`src/rtl/write_back_stage.sv`:
```
// Purpose    : registered write-back stage selecting ALU/mem/link/imm results for the register file and forwarding bus.
// Latency    : 1 cycle for non-load results; loads commit 1 cycle after mem_rvalid.
// Backpressure: in_ready drops while a load waits on memory (WAIT_MEM); flush kills the accept or the pending load.
//
// Ports:
//   clk, rst                 clock (rising edge), synchronous active-high reset
//   in_valid / in_ready      MEM-stage handshake; an instruction is taken when both are high and flush is low
//   flush                    rejects the same-cycle accept, abandons a pending load
//   src_data, src_sel        packed result sources (src i at [i*DW +: DW]) and their select
//   mem_load                 result comes from late memory data instead of src_data
//   mem_rdata, mem_rvalid    late load data and its strobe
//   write_register_in, reg_write_in   destination register and write intent
//   result_out, write_register_out, reg_write_out   register-file write port / forwarding bus
//   load_pending             stage is waiting on memory
//   mem_timeout              1-cycle pulse when a load is abandoned for lack of mem_rvalid
module write_back_stage #(
  parameter int DATA_WIDTH     = 22,
  parameter int REG_ADDR_WIDTH = 4,
  parameter int NUM_SRC        = 4,
  parameter int SEL_WIDTH      = 2,
  parameter int R0_HARDWIRED   = 1,
  parameter int MEM_TIMEOUT    = 15
) (
  input  logic                          clk,
  input  logic                          rst,
  input  logic                          in_valid,
  output logic                          in_ready,
  input  logic                          flush,
  input  logic [NUM_SRC*DATA_WIDTH-1:0] src_data,
  input  logic [SEL_WIDTH-1:0]          src_sel,
  input  logic                          mem_load,
  input  logic [DATA_WIDTH-1:0]         mem_rdata,
  input  logic                          mem_rvalid,
  input  logic [REG_ADDR_WIDTH-1:0]     write_register_in,
  input  logic                          reg_write_in,
  output logic [DATA_WIDTH-1:0]         result_out,
  output logic [REG_ADDR_WIDTH-1:0]     write_register_out,
  output logic                          reg_write_out,
  output logic                          load_pending,
  output logic                          mem_timeout
);

  typedef enum logic {IDLE, WAIT_MEM} state_t;

  localparam logic [7:0] TIMEOUT_CNT = 8'(MEM_TIMEOUT);

  state_t                    state, state_nxt;
  logic [7:0]                wait_cnt, wait_cnt_nxt;
  logic [DATA_WIDTH-1:0]     result_nxt;
  logic [REG_ADDR_WIDTH-1:0] wr_reg_nxt;
  logic                      reg_write_nxt;
  logic                      timeout_nxt;
  logic [REG_ADDR_WIDTH-1:0] pend_reg, pend_reg_nxt;
  logic                      pend_we, pend_we_nxt;
  logic [DATA_WIDTH-1:0]     sel_data;
  logic                      accept;

  assign in_ready     = (state == IDLE);
  assign load_pending = (state == WAIT_MEM);
  assign accept       = in_valid & in_ready & ~flush;

  // Out-of-range selects fall through to zero.
  always_comb begin
    sel_data = '0;
    for (int i = 0; i < NUM_SRC; i++) begin
      if (32'(src_sel) == i) sel_data = src_data[i*DATA_WIDTH +: DATA_WIDTH];
    end
  end

  // Write enable with register 0 suppression; the data path is unaffected.
  function automatic logic gate_we(input logic we, input logic [REG_ADDR_WIDTH-1:0] addr);
    gate_we = we & ~((R0_HARDWIRED != 0) && (addr == '0));
  endfunction

  always_comb begin
    state_nxt     = state;
    wait_cnt_nxt  = wait_cnt;
    result_nxt    = result_out;
    wr_reg_nxt    = write_register_out;
    reg_write_nxt = 1'b0;
    timeout_nxt   = 1'b0;
    pend_reg_nxt  = pend_reg;
    pend_we_nxt   = pend_we;
    case (state)
      IDLE: begin
        // mem_rvalid here is either stray or from the accept cycle; neither belongs to a load.
        if (accept) begin
          if (mem_load) begin
            state_nxt    = WAIT_MEM;
            wait_cnt_nxt = '0;
            pend_reg_nxt = write_register_in;
            pend_we_nxt  = reg_write_in;
          end else begin
            result_nxt    = sel_data;
            wr_reg_nxt    = write_register_in;
            reg_write_nxt = gate_we(reg_write_in, write_register_in);
          end
        end
      end
      WAIT_MEM: begin
        if (flush) begin
          // flush wins over a simultaneous mem_rvalid
          state_nxt    = IDLE;
          wait_cnt_nxt = '0;
        end else if (mem_rvalid) begin
          state_nxt     = IDLE;
          wait_cnt_nxt  = '0;
          result_nxt    = mem_rdata;
          wr_reg_nxt    = pend_reg;
          reg_write_nxt = gate_we(pend_we, pend_reg);
        end else if (wait_cnt + 8'd1 == TIMEOUT_CNT) begin
          state_nxt    = IDLE;
          wait_cnt_nxt = '0;
          timeout_nxt  = 1'b1;
        end else begin
          wait_cnt_nxt = wait_cnt + 8'd1;
        end
      end
      default: state_nxt = IDLE;
    endcase
  end

  always_ff @(posedge clk) begin
    if (rst) begin
      state              <= IDLE;
      wait_cnt           <= '0;
      result_out         <= '0;
      write_register_out <= '0;
      reg_write_out      <= 1'b0;
      mem_timeout        <= 1'b0;
      pend_reg           <= '0;
      pend_we            <= 1'b0;
    end else begin
      state              <= state_nxt;
      wait_cnt           <= wait_cnt_nxt;
      result_out         <= result_nxt;
      write_register_out <= wr_reg_nxt;
      reg_write_out      <= reg_write_nxt;
      mem_timeout        <= timeout_nxt;
      pend_reg           <= pend_reg_nxt;
      pend_we            <= pend_we_nxt;
    end
  end

endmodule

```
`config.mk`:
```
export PLATFORM = asap7
export DESIGN_NAME = write_back_stage
export DESIGN_NICKNAME = d
export VERILOG_FILES = /design/src/rtl/write_back_stage.sv
export SDC_FILE = /design/constraint.sdc
export NUM_CORES = 1
export LEC_CHECK = 0
export BUFFER_PORTS_ARGS = -buffer_cell BUFx2_ASAP7_75t_R
export CAP_MARGIN = 40
export CELL_PAD_IN_SITES_DETAIL_PLACEMENT = 1
export CELL_PAD_IN_SITES_GLOBAL_PLACEMENT = 1
export CORE_MARGIN = 1
export CORE_UTILIZATION = 38
export CORNER = TC
export CTS_BUF_LIST = BUFx16f_ASAP7_75t_R
export CTS_CLUSTER_SIZE = 30
export DETAILED_ROUTE_END_ITERATION = 12
export PLACE_DENSITY_LB_ADDON = 0.3
export SYNTH_ARGS = -nofsm -noshare
export SYNTH_HDL_FRONTEND = slang
export SYNTH_SLANG_ARGS = --single-unit
```
`constraint.sdc`:
```
# times in ps, capacitances in fF
create_clock -name clk -period 320 [get_ports clk]
set_clock_uncertainty 5 [all_clocks]
set_input_delay 32 -clock clk [delete_from_list [all_inputs] [get_ports clk]]
set_output_delay 32 -clock clk [all_outputs]
set_load 5 [all_outputs]
```
==> metrics.yaml, run 1 <==
hold_ws_ps: 20.0
p_total_mw: 0.467
gr-total-overflow: 0
drive_gt1_share_pct: 64.2
areaGrowthSynthToFinish_pct: 26.7
yosys.area.top_type: "DFFHQNx1"
clkTransAtPathRegs_ps: 10
ios: 153
endpoint: "pend_reg[1]$_SDFFE_PP0P_"
min_period_ps: 268
rsz0062_at_grt: "false"
cts.repair.resized: 0
syn_avg_cell_area_um2: 0.131
synth.distinct_cells: 31
die_w_um: 13.4
drt_iter0_drc: 67
cp.arrival_ps: 290
r2r-end: "pend_reg[1]$_SDFFE_PP0P_"
cap_violations: 0
tightest_slew_ps: 132
netlist_instances: 375
gp_congestion: 0.543
timing_hold_violations_final: 0
synth_nets: 498
grt_usage_pct: 8.26
root_buffer: "BUFx16f"
m2_length_um: 464
peakVddDrop_mv: 2.59
worst-endpoint-required_ps: 342
seq_power_share_pct: 36.4
fin_cells: 590
clockPowerShare_pct: 35.8
finalSetupViolCount: 0
cp-end-kind: "flop"
grt_pass1_wl_um: 1890
rr_startpoint: "load_pending$_SDFF_PP0_"
power.internal_mw: 0.347
largest_reg_flops: 22
syn_area_um2: 49.1
rows: 41
cts_max_path_buffers: 2
finalCritPeriodShare_pct: 83.9
dp.cells: 584
pwr_density_cell_nw_per_um2: 7500
cts.sinks: 42
r2r_slack_ps: 52
remaining_drc_errors: 0
max_freq_ghz: 3.73
via_per_inst: 6.65
start_util_pct: 39.1
crit_fanout: 25
pwr-share-comb_pct: 27.8
vias: 3922
critPathLaunch: "load_pending$_SDFF_PP0_"
top_regs: "result_out x22, wait_cnt x8"
ant_nets: 0
net-switching-power_mw: 0.120
chipHeight_um: 13.4
synth_top_cell_area_share_pct: 24.9
drv_slew: 0
ys_seq_area_share_pct: 24.9
postCtsSetupBuffers: 0
cp-start-kind: "flop"
antennaDiodeCount: 0
min_path_type: "in2reg"
cts_tree: "built"
setup-tns-final_ps: 0
status: "complete, no violations"
portBuffers: 152
reg2reg_depth: 5
core_um2: 126
drtPass1Iterations: 4
wirelength_um: 1210
p_sw_share_pct: 25.7
m3_length_um: 507
cts_hold_buf: 0
htreeDepth: 2
routedWlPerCell_um: 2.05
num-nets-final: 632
grt_max_degree: 35
yosys_warnings: 1
grt_pass1_vias: 4010
wl_m4_um: 156
dieArea_um2: 179
hpwlAfterDp_um: 996
synth.area.top_cells: "DFFHQNx1 (25%), AO211x2 (11%), OA211x2 (9.0%), AO31x2 (8.5%), AND2x2 (7.1%)"
cts-buffers-inserted: 5
path_class: "reg2reg"
clock_latency_ps: 41
relSlewSlack_pct: 58.7
regMostFlops: "result_out"
ys_ff_latch: 42
cellLeakagePower_nw: 55.1
[cell families after synthesis]
kind of cell | Yosys count | share of synthesized area, %
AOI/OAI and AO/OA | 123 | 40.6
DFF | 42 | 24.9
buffers and inverters | 75 | 9.68
and+or+nand+nor | 135 | 24.8
[power groups by stage]
stage	clock [mW]	sequential, mW	combinational (mW)
detailed placement	0	0.174	0.131
floorplan	0	0.173	0.0925
finish	0.167	0.170	0.130
CTS	0.169	0.170	0.131
global route	0.173	0.170	0.136
global placement	0	0.174	0.130
[cell type report]
class | count | area [um2]
flip-flops and latches | 42 | 12.2
well taps | 82 | 2.39
fillers | 883 | 63.3
repair buffers | 160 | 11.9
clock inverters | 1 | 0.0583
multi-input cells | 258 | 32.1
clock buffers | 5 | 1.60
inverters | 42 | 1.91
[critical path, cell delays in order (launching register included)]
cell and delay [ps]:
DFFHQNx1 69, INVx3 12, BUFx3 37, OR4x1 76, NAND2x1 23, OA211x2 29
[synthesized netlist by cell type]
master	n
NAND3x1	1
NAND2x1	6
AND3x2	1
AO21x1	13
INVx1	40
BUFx2	25
BUFx4f	1
NOR2x1	9
AND4x1	3
AND4x2	1
OA211x2	38
INVx3	1
INVx4	1
BUFx12f	1
AND2x2	40
AND3x1	12
DFFHQNx1	42
AO22x1	2
OR5x1	1
OR3x1	33
BUFx6f	2
OR4x1	6
AO31x2	18
BUFx3	4
AOI21x1	6
OR2x2	21
NOR3x1	1
OA31x2	11
AO211x2	24
OA21x2	4
OAI21x1	7
[placed cells by master (no fill, tap or decap), drive strengths merged]
cell	instances
AO21	13
DFFHQN	42
OA21	4
OAI21	7
AO31	18
NOR3	1
NOR2	9
INV	43
AND4	4
OR3	33
AND3	13
AOI21	6
AO211	24
NAND3	1
OA211	38
OR5	1
OR2	21
AND2	40
OA31	11
AO22	2
BUF	165
NAND2	6
OR4	6
[layer usage]
| layer | vias to the layer above | part of all wire [%] | GRT usage [%] |
|---|---|---|---|
| M1 | 1602 | - | - |
| M2 | 1996 | 38 | 16.9 |
| M3 | 233 | 42 | 15.0 |
| M4 | 91 | 13 | 5.42 |
| M5 | 0 | 6.8 | 3.73 |
| M6 | 0 | 0 | 0 |
| M7 | - | 0 | 0 |
[worst min path at each step]
stage                                                  start                                 end  slack [ps]  depth (start not counted)
after floorplan                         write_register_in[0]            pend_reg[0]$_SDFFE_PP0P_          46                          1
after global placement    write_register_out[1]$_SDFFE_PP0P_  write_register_out[1]$_SDFFE_PP0P_          61                          2
after detailed placement  write_register_out[2]$_SDFFE_PP0P_  write_register_out[2]$_SDFFE_PP0P_          61                          2
after CTS                                                rst  write_register_out[3]$_SDFFE_PP0P_          20                          2
after global routing                                     rst  write_register_out[0]$_SDFFE_PP0P_          22                          2
final                                                    rst  write_register_out[1]$_SDFFE_PP0P_          20                          2
[stage by stage]
step                      utilization (%)  area (um2)  setup WS (ps)
after floorplan                         -        49.1           56.4
after global placement               48.2        60.6           53.6
after detailed placement             48.2        60.6           47.3
after CTS                            49.6        62.2           50.5
after global routing                 49.6        62.2           41.1
final                                49.6        62.2           51.6
Power figures use the tool's default switching activity.
==> inputs of run 2 (changes only) <==
--- a/config.mk
+++ b/config.mk
@@ -5,12 +5,13 @@
 export SDC_FILE = /design/constraint.sdc
 export NUM_CORES = 1
 export LEC_CHECK = 0
+export ABC_AREA = 1
 export BUFFER_PORTS_ARGS = -buffer_cell BUFx2_ASAP7_75t_R
 export CAP_MARGIN = 40
 export CELL_PAD_IN_SITES_DETAIL_PLACEMENT = 1
 export CELL_PAD_IN_SITES_GLOBAL_PLACEMENT = 1
 export CORE_MARGIN = 1
-export CORE_UTILIZATION = 38
+export CORE_UTILIZATION = 36
 export CORNER = TC
 export CTS_BUF_LIST = BUFx16f_ASAP7_75t_R
 export CTS_CLUSTER_SIZE = 30
==> constraint.sdc (replaced) <==
# times in ps, capacitances in fF
create_clock -name clk -period 250 [get_ports clk]
set_clock_uncertainty 5 [all_clocks]
set_input_delay 25 -clock clk [delete_from_list [all_inputs] [get_ports clk]]
set_output_delay 25 -clock clk [all_outputs]
set_load 5 [all_outputs]
==> run 2 against run 1 <==
Register-to-register slack lost 39 ps; power grew 28%; via count shrank 2.9%; critical path depth shrank 2; non-clock buffer count grew 10; global-route usage grew 0.079 points.
==> metrics.yaml, run 2 <==
crit_slowest_cell: "DFFHQNx2"  # was OR4x1
p_sw_share_pct: 27.6  # was 25.7%
drt_iter0_drc: 36  # was 67
crit_fanout: 23  # was 25
max_freq_ghz: 4.19
power.internal_mw: 0.433  # was 0.347 mW
start_util_pct: 36.4  # was 39.1%
gr-total-overflow: 0  # unchanged
clkTransAtPathRegs_ps: 11  # was 10 ps
ant_nets: 0  # unchanged
clockPowerShare_pct: 36.6  # was 35.8%
hpwlAfterDp_um: 1010  # was 996 um
synth_top_cell_area_share_pct: 27.3  # was 24.9%
antennaDiodeCount: 0  # unchanged
synthTopCellsByCount: "AND3x1 (48), AO21x1 (48), INVx1 (44), DFFHQNx1 (42), AOI21x1 (38)"  # was DFFHQNx1 (42), AND2x2 (40), INVx1 (40), OA211x2 (38), OR3x1 (33)
yosys.area.top_type: "DFFHQNx1"  # unchanged
relSlewSlack_pct: 60.3  # was 58.7%
syn_avg_cell_area_um2: 0.111  # was 0.131 um2
chipHeight_um: 13.2  # was 13.4 um
cellLeakagePower_nw: 55.0  # was 55.1 nW
ios: 153  # unchanged
die_w_um: 13.2  # was 13.4 um
grt_max_degree: 31  # was 35
async_flop_share_pct: 0  # unchanged
cp.arrival_ps: 209  # was 290 ps
yosys_warnings: 1  # unchanged
areaGrowthSynthToFinish_pct: 31.9  # was 26.7%
pwr-share-comb_pct: 26.6  # was 27.8%
clock_latency_ps: 40  # was 41 ps
routedWlPerCell_um: 1.84  # was 2.05 um
crit_family: "buffers and inverters"  # was simple AND/OR/NAND/NOR gates
wirelength_um: 1170  # was 1210 um
peakVddDrop_mv: 6.04  # was 2.59 mV
regMostFlops: "result_out"  # unchanged
cts-buffers-inserted: 5  # unchanged
grt_pass1_vias: 4105  # was 4010
core_um2: 123  # was 126 um2
slowest_delay_ps: 75  # was 76 ps
cts_tree: "built"  # unchanged
rows: 41  # unchanged
cp_cell_sequence: "INVx2 -> BUFx4f -> BUFx2"  # was INVx3 -> BUFx3 -> OR4x1 -> NAND2x1 -> OA211x2
net-switching-power_mw: 0.165  # was 0.120 mW
vias: 3808  # was 3922
synth_nets: 526  # was 498
pwr_density_cell_nw_per_um2: 10100  # was 7500 nW/um2
dieArea_um2: 173  # was 179 um2
synth.distinct_cells: 26  # was 31
drive_gt1_share_pct: 43.2  # was 64.2%
cp-end-kind: "output port"  # was flop
largest_reg_flops: 22  # unchanged
setup-tns-final_ps: 0  # unchanged
cp-start-kind: "flop"  # unchanged
hold_ws_ps: 16.0  # was 20.0 ps
finalCritPeriodShare_pct: 95.6
finalSetupViolCount: 0  # unchanged
cap_violations: 0  # unchanged
netlist_instances: 403  # was 375
grt_pass1_wl_um: 1920  # was 1890 um
cts.sinks: 42  # unchanged
ys.flop_type: "DFFHQNx1"  # unchanged
status: "complete, no violations"  # unchanged
syn_area_um2: 44.9  # was 49.1 um2
min_path_type: "in2reg"  # unchanged
rsz0062_at_grt: "false"  # unchanged
tightest_slew_ps: 127  # was 132 ps
top_regs: "result_out x22, wait_cnt x8"  # unchanged
min_period_ps: 239
seq_power_share_pct: 36.8  # was 36.4%
drv_slew: 0  # unchanged
grt_usage_pct: 8.34  # was 8.26%
num-nets-final: 674  # was 632
portBuffers: 152  # unchanged
gp_congestion: 0.552  # was 0.543
synth.area.top_cells: "DFFHQNx1 (27%), AOI21x1 (9.9%), AND3x1 (9.4%), AO21x1 (9.4%), OAI21x1 (7.3%)"  # was DFFHQNx1 (25%), AO211x2 (11%), OA211x2 (9.0%), AO31x2 (8.5%), AND2x2 (7.1%)
remaining_drc_errors: 0  # unchanged
root_buffer: "BUFx16f"  # unchanged
timing_hold_violations_final: 0  # unchanged
drtPass1Iterations: 3  # was 4
mostFrequentLayoutCells: "BUFx2 (152), AO21x1 (48), AND3x1 (48), INVx1 (44), DFFHQNx1 (41)"  # was BUFx2 (152), DFFHQNx1 (42), INVx1 (40), AND2x2 (40), OA211x2 (38)
htreeDepth: 2  # unchanged
ys_seq_area_share_pct: 27.3  # was 24.9%
cp_num_buf_inv: 3  # was 2
ys_ff_latch: 42  # unchanged
cts_max_path_buffers: 2  # unchanged
worst-endpoint-required_ps: 220  # was 342 ps
final_common_cell: "BUFx2"  # unchanged
via_per_inst: 6.02  # was 6.65
path_class: "reg2out"  # was reg2reg
-- run 2: cell count changes after synthesis, moves of 6 or more --
cell / delta
OA211x2: -38
AO31x2: -17
AND2x2: -16
AO211x2: -24
AO21x1: +35
OA31x2: -11
NOR2x1: +8
OAI21x1: +21
OR4x1: -6
NAND2x1: +11
BUFx2: -8
AOI21x1: +32
AND3x1: +36
-- run 2: final cells by class --
type / instances / area, um2
clock buffers: 5 / 1.60
clock inverters: 2 / 0.131
fillers: 940 / 63.9
inverters: 47 / 2.10
multi-input cells: 285 / 27.8
flip-flops and latches: 42 / 12.3
well taps: 82 / 2.39
repair buffers: 170 / 12.9
-- run 2: repair_timing --
| item | CTS | global route |
|---|---|---|
| setup endpoints to repair | 0 | 1 |
| setup buffers | 0 | 0 |
| hold buffers | 0 | 0 |
| gates resized for setup | 0 | 1 |
-- run 2: layer usage --
metal / wire, um / vias to the layer above / global-route usage (%)
M7: 0 / - / 0
M6: 0 / 0 / 0
M5: 77 / 0 / 3.84
M4: 145 / 80 / 5.27
M3: 513 / 216 / 15.3
M2: 430 / 1881 / 16.9
M1: - / 1631 / -
-- run 2: cell families after synthesis --
logic type | count (synthesis) | synth area share, %
buffers and inverters | 76 | 10.6
flip-flops | 42 | 27.3
AO/OA/AOI/OAI | 121 | 28.5
AND/OR/NAND/NOR | 161 | 32.5
XOR/XNOR | 3 | 1.07
-- run 2: power groups by stage --
stage | Combinational [mW] | Sequential [mW] | Clock [mW]
floorplan | 0.110 | 0.224 | 0
global placement | 0.159 | 0.225 | 0
detailed placement | 0.161 | 0.225 | 0
CTS | 0.161 | 0.220 | 0.220
global route | 0.168 | 0.221 | 0.227
finish | 0.159 | 0.220 | 0.219
-- run 2: worst register-to-register path, stage by stage (launching register included) --
cell and delay (ps):
DFFHQNx2 75, NAND2x2 21, NOR2x1 16, NAND2x1 18
AND2x4 29, INVx2 14, BUFx6f 29, AOI21x1 19
-- run 2: path summary, 6_finish.rpt --
path,endpoint,cells after the start,slack [ps],startpoint
worst max-delay path,load_pending,3,11,load_pending$_SDFF_PP0_
worst min-delay path,result_out[1]$_SDFFE_PP0P_,3,16,rst
worst min register to register,wait_cnt[6]$_SDFFE_PP0P_,1,47,wait_cnt[6]$_SDFFE_PP0P_
worst max register to register,result_out[2]$_SDFFE_PP0P_,7,13,load_pending$_SDFF_PP0_
-- run 2: through the flow --
stage                     total power, mW  cells  utilization [%]  setup slack, ps  cell area, um2
after floorplan                     0.335    403                -             2.14            44.9
after global placement              0.384    626             46.6             14.8            57.4
after detailed placement            0.386    626             46.6             9.90            57.4
after CTS                           0.602    633             48.0             4.43            59.2
after global routing                0.615    633             48.1             3.44            59.2
final                               0.598    633             48.1             11.1            59.2
